$ cat config.mk
export PLATFORM = asap7
export DESIGN_NAME = multi_stack
export DESIGN_NICKNAME = d
export VERILOG_FILES = /design/src/rtl/multi_stack.sv
export SDC_FILE = /design/constraint.sdc
export NUM_CORES = 2
export LEC_CHECK = 0
export ABC_CLOCK_PERIOD_IN_PS = 825
export BUFFER_PORTS_ARGS = -buffer_cell BUFx2_ASAP7_75t_R
export CAP_MARGIN = 40
export CORE_ASPECT_RATIO = 1.2
export CORE_MARGIN = 1
export CORE_UTILIZATION = 45
export CORNER = BC
export DETAILED_ROUTE_END_ITERATION = 8
export PLACE_DENSITY_LB_ADDON = 0.3
export SLEW_MARGIN = 15
export SYNTH_ARGS = -nofsm -noshare
export SYNTH_HDL_FRONTEND = slang
export SYNTH_SLANG_ARGS = --single-unit
$ cat constraint.sdc
# times in ps, capacitances in fF
create_clock -name clk -period 825 [get_ports clk]
set_input_delay 41.25 -clock clk [delete_from_list [all_inputs] [get_ports clk]]
set_output_delay 41.25 -clock clk [all_outputs]
set_load 5 [all_outputs]
$ cat src/rtl/multi_stack.sv
// Multi-channel LIFO: NUM_CH independent stacks sharing one storage array and
// one push/pop port, with replace-top, registered pop data and error pulses.
module multi_stack #(
    parameter int DATA_WIDTH = 32,
    parameter int ADDR_WIDTH = 4,
    parameter int NUM_CH     = 4,
    parameter int CH_WIDTH   = (NUM_CH > 1) ? $clog2(NUM_CH) : 1
) (
    input  logic                  clk,
    input  logic                  rst,
    input  logic [CH_WIDTH-1:0]   ch_sel,
    input  logic                  push,
    input  logic [DATA_WIDTH-1:0] wr_data,
    input  logic                  pop,
    output logic [DATA_WIDTH-1:0] rd_data,
    output logic                  rd_valid,
    output logic [NUM_CH-1:0]     full,
    output logic [NUM_CH-1:0]     empty,
    output logic [ADDR_WIDTH:0]   level,
    output logic                  overflow,
    output logic                  underflow
);

    localparam int DEPTH     = 2**ADDR_WIDTH;
    localparam int MEM_WORDS = NUM_CH * DEPTH;
    localparam int MEM_AW    = CH_WIDTH + ADDR_WIDTH;

    typedef logic [ADDR_WIDTH:0] ptr_t;

    logic [DATA_WIDTH-1:0] mem [MEM_WORDS];

    ptr_t                  sp_q [NUM_CH];
    ptr_t                  sp_d [NUM_CH];
    logic [DATA_WIDTH-1:0] rd_data_q, rd_data_d;
    logic                  rd_valid_q, rd_valid_d;
    logic                  overflow_q, overflow_d;
    logic                  underflow_q, underflow_d;

    logic                  chValid;
    logic [CH_WIDTH-1:0]   chIdx;
    ptr_t                  curSp;
    ptr_t                  topSp;
    logic                  curFull;
    logic                  curEmpty;
    logic                  memWe;
    logic [MEM_AW-1:0]     wrAddr;
    logic [MEM_AW-1:0]     rdAddr;
    logic [DATA_WIDTH-1:0] memRdData;

    always_comb begin
        for (int c = 0; c < NUM_CH; c++) begin
            full[c]  = (sp_q[c] == ptr_t'(DEPTH));
            empty[c] = (sp_q[c] == '0);
        end
    end

    // Out-of-range channel indices fold onto channel 0 but are never acted upon.
    always_comb begin
        chValid   = ({1'b0, ch_sel} < (CH_WIDTH+1)'(NUM_CH));
        chIdx     = chValid ? ch_sel : '0;
        curSp     = sp_q[chIdx];
        topSp     = curSp - 1'b1;
        curFull   = (curSp == ptr_t'(DEPTH));
        curEmpty  = (curSp == '0);
        level     = chValid ? curSp : '0;
        rdAddr    = {chIdx, topSp[ADDR_WIDTH-1:0]};
        memRdData = mem[rdAddr];
    end

    always_comb begin
        sp_d        = sp_q;
        rd_data_d   = rd_data_q;
        rd_valid_d  = 1'b0;
        overflow_d  = 1'b0;
        underflow_d = 1'b0;
        memWe       = 1'b0;
        wrAddr      = {chIdx, curSp[ADDR_WIDTH-1:0]};
        if (chValid) begin
            if (push && pop) begin
                rd_valid_d = 1'b1;
                if (curEmpty) begin
                    rd_data_d = wr_data;
                end else begin
                    rd_data_d = memRdData;
                    memWe     = 1'b1;
                    wrAddr    = {chIdx, topSp[ADDR_WIDTH-1:0]};
                end
            end else if (push) begin
                if (curFull) begin
                    overflow_d = 1'b1;
                end else begin
                    memWe        = 1'b1;
                    sp_d[chIdx]  = curSp + 1'b1;
                end
            end else if (pop) begin
                if (curEmpty) begin
                    underflow_d = 1'b1;
                end else begin
                    rd_data_d    = memRdData;
                    rd_valid_d   = 1'b1;
                    sp_d[chIdx]  = topSp;
                end
            end
        end
    end

    always_ff @(posedge clk) begin
        if (rst) begin
            sp_q        <= '{default: '0};
            rd_data_q   <= '0;
            rd_valid_q  <= 1'b0;
            overflow_q  <= 1'b0;
            underflow_q <= 1'b0;
        end else begin
            sp_q        <= sp_d;
            rd_data_q   <= rd_data_d;
            rd_valid_q  <= rd_valid_d;
            overflow_q  <= overflow_d;
            underflow_q <= underflow_d;
        end
    end

    // Storage has no reset; a reset only clears the pointers.
    always_ff @(posedge clk) begin
        if (memWe && !rst) begin
            mem[wrAddr] <= wr_data;
        end
    end

    assign rd_data   = rd_data_q;
    assign rd_valid  = rd_valid_q;
    assign overflow  = overflow_q;
    assign underflow = underflow_q;

endmodule
-- Word-level counts from Yosys, hierarchy flattened
Memories as Yosys holds them, arrays and structs flattened.
Cells that the tools add are included.
- register bits: 55
- bits in writable memories: 2048
- input bits: 38
- output and inout bits: 48
- word-level logic and storage cells: 70
- memories kept: 1
- $add $sub $neg: 2
- magnitude comparators: 2
- eq/ne operators: 9
- mux-type cells: 29
- bitwise operators: 4
- reduce and logical (&&, ||, !) cells: 15
- memory list (name ; depth ; bits a word ; rd ports ; clocked after Yosys merged registers in ; write ports ; line ; source):
    mem ; 64 ; 32 ; 1 ; 0 ; 1 ; 30 ; logic [DATA_WIDTH-1:0] mem [MEM_WORDS];
- operators with widths (operator ; count):
    32-bit 2-to-1 mux ; 5
    20-bit 2-to-1 mux ; 4
    20-bit bitwise mux ; 2
    5-bit equality test (second input constant) ; 5
    5-bit zero test ; 5
    5-bit 2-to-1 mux ; 3
    1-bit 2-to-1 mux ; 11
    5-bit binary-select mux with 2-bit select ; 1
    5-bit demux with 2-bit select ; 1
    4-bit 2-to-1 mux ; 2
    5-bit by 1-bit adder with 5-bit output (second input constant) ; 1
    5-bit by 1-bit subtractor with 5-bit output (second input constant) ; 1
    2-bit by 1-bit != test with 1-bit output (second input constant) ; 2
    2-bit != test (second input constant) ; 2
    4-bit AND reduction ; 1
    2-bit nonzero test ; 2
    4-bit OR reduction ; 1
    3-bit greater-or-equal comparator (second input constant) ; 1
    1-bit logical AND ; 3
    3-bit by 1-bit < comparator with 1-bit output (second input constant) ; 1
    1-bit NOT ; 3
    2-bit NOT with 3-bit output ; 1
    3-bit AND reduction ; 1
    3-bit OR reduction ; 1
    1-bit zero test ; 1

-- Longest topological paths before layout
- word-level depth: 11
- depth in mapped cells: 15
- depth with buffers taken out: 10

-- Least setup slack after synthesis
Ideal clock, no wire load.
- path type: input-to-reg
- from: input ch_sel[0]
- to: register rd_data_q[25], in the netlist rd_data[25]
- data arrival time: 317.0 ps
- slack: 493.0 ps
- stages: 12
- cells stage by stage: BUFx2 > BUFx3 > AOI211x1 > OR4x2 > XNOR2x1 > BUFx4f > BUFx3 > BUFx3 > OA211x2 > OA33x2 > NAND3x1 > OA21x2
- word-level cells in the longest chain between the ends: 10
- elaborated cells between the ends (all ways): 14
- RTL lines (what ; line ; source):
    from (decl) ; 11 ; input logic [CH_WIDTH-1:0] ch_sel,
    2-bit NOT with 3-bit output (implied by the code) ; 61 ; curSp = sp_q[chIdx];
    5-bit binary-select mux with 2-bit select ; 61 ;
    5-bit 2-to-1 mux (implied by the code) (2 in a row) ; 61 ;
    5-bit by 1-bit subtractor with 5-bit output ; 62 ; topSp = curSp - 1'b1;
    memory read 64 x 32 bit ; -- ;
    32-bit 2-to-1 mux ; 96 ; if (curEmpty) begin
    32-bit 2-to-1 mux ; 95 ; end else if (pop) begin
    32-bit 2-to-1 mux ; 88 ; end else if (push) begin
    32-bit 2-to-1 mux ; 79 ; if (push && pop) begin
    to (signal assigned) ; 116 ; rd_data_q <= rd_data_d;
    to (decl) ; 34 ; logic [DATA_WIDTH-1:0] rd_data_q, rd_data_d;
Parallel ways exist; a longest one is shown, timed or not. The select of a mux whose other input is x is not followed.
A chain may end at the register's enable or synchronous reset.

-- Worst setup path after layout
- from: register sp_q[1] (netlist bit)
- to: register rd_data_q[0], in the netlist rd_data[0]
- word-level cells in the longest chain between the ends: 9
- elaborated cells between the ends (all ways): 13
- RTL lines (what ; line ; source):
    from (decl) ; 32 ; ptr_t sp_q [NUM_CH];
    from (signal assigned) ; 115 ; sp_q <= sp_d;
    5-bit binary-select mux with 2-bit select * ; 61 ;
    5-bit 2-to-1 mux (implied by the code) * (2 in a row) ; 61 ;
    5-bit by 1-bit subtractor with 5-bit output ; 62 ;
    memory read 64 x 32 bit ; -- ;
    32-bit 2-to-1 mux ; 96 ;
    32-bit 2-to-1 mux ; 95 ;
    32-bit 2-to-1 mux ; 88 ;
    32-bit 2-to-1 mux ; 79 ;
Every way passes the cells marked *; elsewhere a longest branch is shown, timed or not. The select of a mux whose other input is x is not followed.

==> run_results.csv <==
group,metric,value,unit
synth,ys_ff_latch,2103,
global_routing,grt_use_m4,0.0397,
sta,fmax,1540,MHz
synth,synth_nets,10900,
clocking,postCtsResizedCells,0,
global_routing,m3_usage,0.287,
clocking,path_clk_slew,15,ps
layout,drive_gt1_frac,0.172,
setup_path,critPathSlowestCell,"BUFx6f",
clocking,postCtsHoldBufs,116,
sta,fin_crit,650,ps
global_routing,grt_max_degree,126,
outcome,status,"finished, violations left",
setup_path,cp_common_cell,"BUFx6f",
layout,multi_input_area,709,um^2
global_routing,grt_pass1_vias,88100,
drt,routed_wl,39800,um
drt,initialDrtViolationCount,3070,
synth,synth_top_area_share,0.431,
clocking,clock_sinks,2103,
drt,drt-vias-per-instance,9.37,
setup_path,worstSetupPathType,"reg2reg",
drt,routedWlPerCell,3.64,um
flow_run,cap_violations,0,
layout,area_growth,2.71,%
power_and_ir_drop,max-vdd-ir-drop,4880,uV
setup_path,critPathMaxStageDelay,91,ps
clocking,cts_setup_buffers,0,
clocking,cts_tree,"done",
clocking,htreeDepth,3,
sta,finalHoldViolCount,0,
placement,gp_congestion,0.585,
synth,synth.area.top_cells,"DFFHQNx1, AO21x1, NOR2x1",
sta,clock_skew,13.7,ps
floorplanning,die_h,63.6,um
floorplanning,dieArea,3390,um^2
global_routing,grt_busiest_layer,"M2",
floorplanning,start_util,0.452,
synth,synth.distinct_cells,38,
floorplanning,fp-row-count,227,
setup_path,cp-end-kind,"register",
sta,setup-tns-final,0,ps
outcome,violations,"slew limit",
layout,fillers,14500,
global_routing,use_m2,0.308,
layout,diodes,0,
clocking,cts_max_path_buffers,3,
sta,setup_violations,0,
synth,synthCells,10900,
placement,pre_cts_slack,209,ps
floorplanning,core_area,3140,um^2
clocking,cts_buffers,101,
drt,drc,0,
global_routing,grt-ovfl-total,0,
synth,netlist_area,1420,um^2
drt,drt-pass1-iter-count,5,
setup_path,worstPathArrival,723,ps
synth,ys_seq_area_frac,0.431,
sta,max-slew-margin-rel,-0.634,
layout,layout_common_cells,"AO21x1, DFFHQNx1, NOR2x1",
setup_path,crit_fanout,109,
synth,yosysTopAreaCell,"DFFHQNx1",
sta,slew_viol_final,75,
setup_path,start_kind,"register",
sta,period_share,0.788,
global_routing,grt_pass1_wl,56400,um
layout,fin_nets,10200,
placement,numPortBuffers,85,
sta,rsz0062_at_grt,"false",
layout,final_common_cell,"AO21x1",
power_and_ir_drop,p_leak,0.936,uW
layout,regArea,613,um^2
synth,ys_warn_count,1,
clocking,clock_latency,93,ps
drt,route.vias.total,102000,
sta,worstMarginPinSlew,523,ps
global_routing,grt.total_usage,0.135,
clocking,cts-root-buf,"BUFx16f",
setup_path,crit_required,897,ps
synth,avgSynthCellArea,0.131,um^2
power_and_ir_drop,total_power,12200,uW
sta,worst_slack,175,ps
hold_path,hold_path_class,"in2reg",
floorplanning,die_w,53.3,um
setup_path,cp_cell_sequence,"AND2x2 > AO211x2 > BUFx6f > BUFx6f > BUFx6f > AND3x1 > OR3x1 > OA211x2 > OR3x1 > AND3x1 > AND4x1 > OAI22x1",
setup_path,crit_buf_inv,3,
setup_path,cp_top_family,"buffers and inverters",
placement,dp_hpwl,23300,um
floorplanning,io-pin-count,86,
power_and_ir_drop,powerDensity,8340,nW/um^2
synth,synth_flop_cell,"DFFHQNx1",
drt,ant_nets,0,
synth,async_reset_ff_frac,0,
layer usage:
metal	vias to the layer above	wire length (um)
M1	36500	-
M2	57200	13700
M3	8128	19700
M4	579	5490
M5	36	774
M6	4	59
M7	-	3
logic make-up (layout without fill, tap and decap cells):
| family | Yosys count | count (layout) | share of synthesized area |
|---|---|---|---|
| and+or+nand+nor | 3324 | 3324 | 0.206 |
| DFF | 2103 | 2103 | 0.431 |
| AOI/OAI and AO/OA | 4078 | 4078 | 0.291 |
| xor gates and xnor gates | 10 | 10 | 0.00114 |
| buffers and inverters | 1341 | 734 | 0.0709 |
synth_stat cells (2+ instances only):
cell / number
INVx2: 2
OA33x2: 37
BUFx4f: 47
OAI21x1: 58
AO221x1: 341
OA211x2: 408
BUFx2: 979
AOI211x1: 54
AO21x1: 2677
OR4x1: 15
NOR2x1: 2064
BUFx3: 227
AO32x1: 17
AND2x2: 193
BUFx6f: 3
INVx1: 82
AND4x1: 62
XNOR2x2: 9
AOI21x1: 19
OA31x2: 7
OR2x2: 16
AOI22x1: 6
DFFHQNx1: 2103
AND5x1: 11
OA21x2: 351
AO31x2: 5
NAND2x1: 51
OA22x2: 45
AO22x1: 2
AND3x1: 646
AO211x2: 34
OR3x1: 256
NAND3x1: 8
OAI22x1: 17
state kept, by name, summed over array words and instances (netlist names):
name / flops
underflow: 1
overflow: 1
rd_valid: 1
sp_q: 20
rd_data: 32
mem: 2048
worst min-delay path: cells and delay by family:
family,cells,cell delay [ps]
compound gates,1,30
buf+inv,2,33
final timing paths:
check                           start                       end  slack, ps  depth (start not counted)
max              sp_q[1]$_SDFFE_PP0P_   rd_data[0]$_SDFFE_PP0P_        175                         12
min                        wr_data[1]      mem[28][1]$_DFFE_PP_         21                          3
max reg2reg      sp_q[1]$_SDFFE_PP0P_   rd_data[0]$_SDFFE_PP0P_        175                         12
min reg2reg  rd_data[28]$_SDFFE_PP0P_  rd_data[28]$_SDFFE_PP0P_         44                          1
stage by stage:
| step | hold slack (ps) | utilization | std cells | area [um^2] |
|---|---|---|---|---|
| after global placement | 44.9 | 0.436 | 10600 | 1370 |
| after detailed placement | 44.7 | 0.442 | 10600 | 1390 |
| final | 21.1 | 0.465 | 10900 | 1460 |
| after floorplan | 34.4 | - | 10900 | 1420 |
| after global routing | 12.4 | 0.465 | 10900 | 1460 |
| after CTS | 0.0720 | 0.463 | 10900 | 1460 |
area by class of cell:
class                   instances  area share
flip-flops and latches       2103       0.420
clock buffers                 156      0.0380
well taps                     683      0.0136
multi-input cells            7412       0.485
inverters                      85     0.00265
repair buffers                458      0.0383
clock inverters                35     0.00275
report_power, final:
group	switching, uW	total [uW]	internal [uW]	leakage (uW)
registers	565	5780	5220	0.280
clock network	1430	3480	2050	0.0597
logic	1270	2920	1660	0.596
Power figures use the tool's default switching activity.
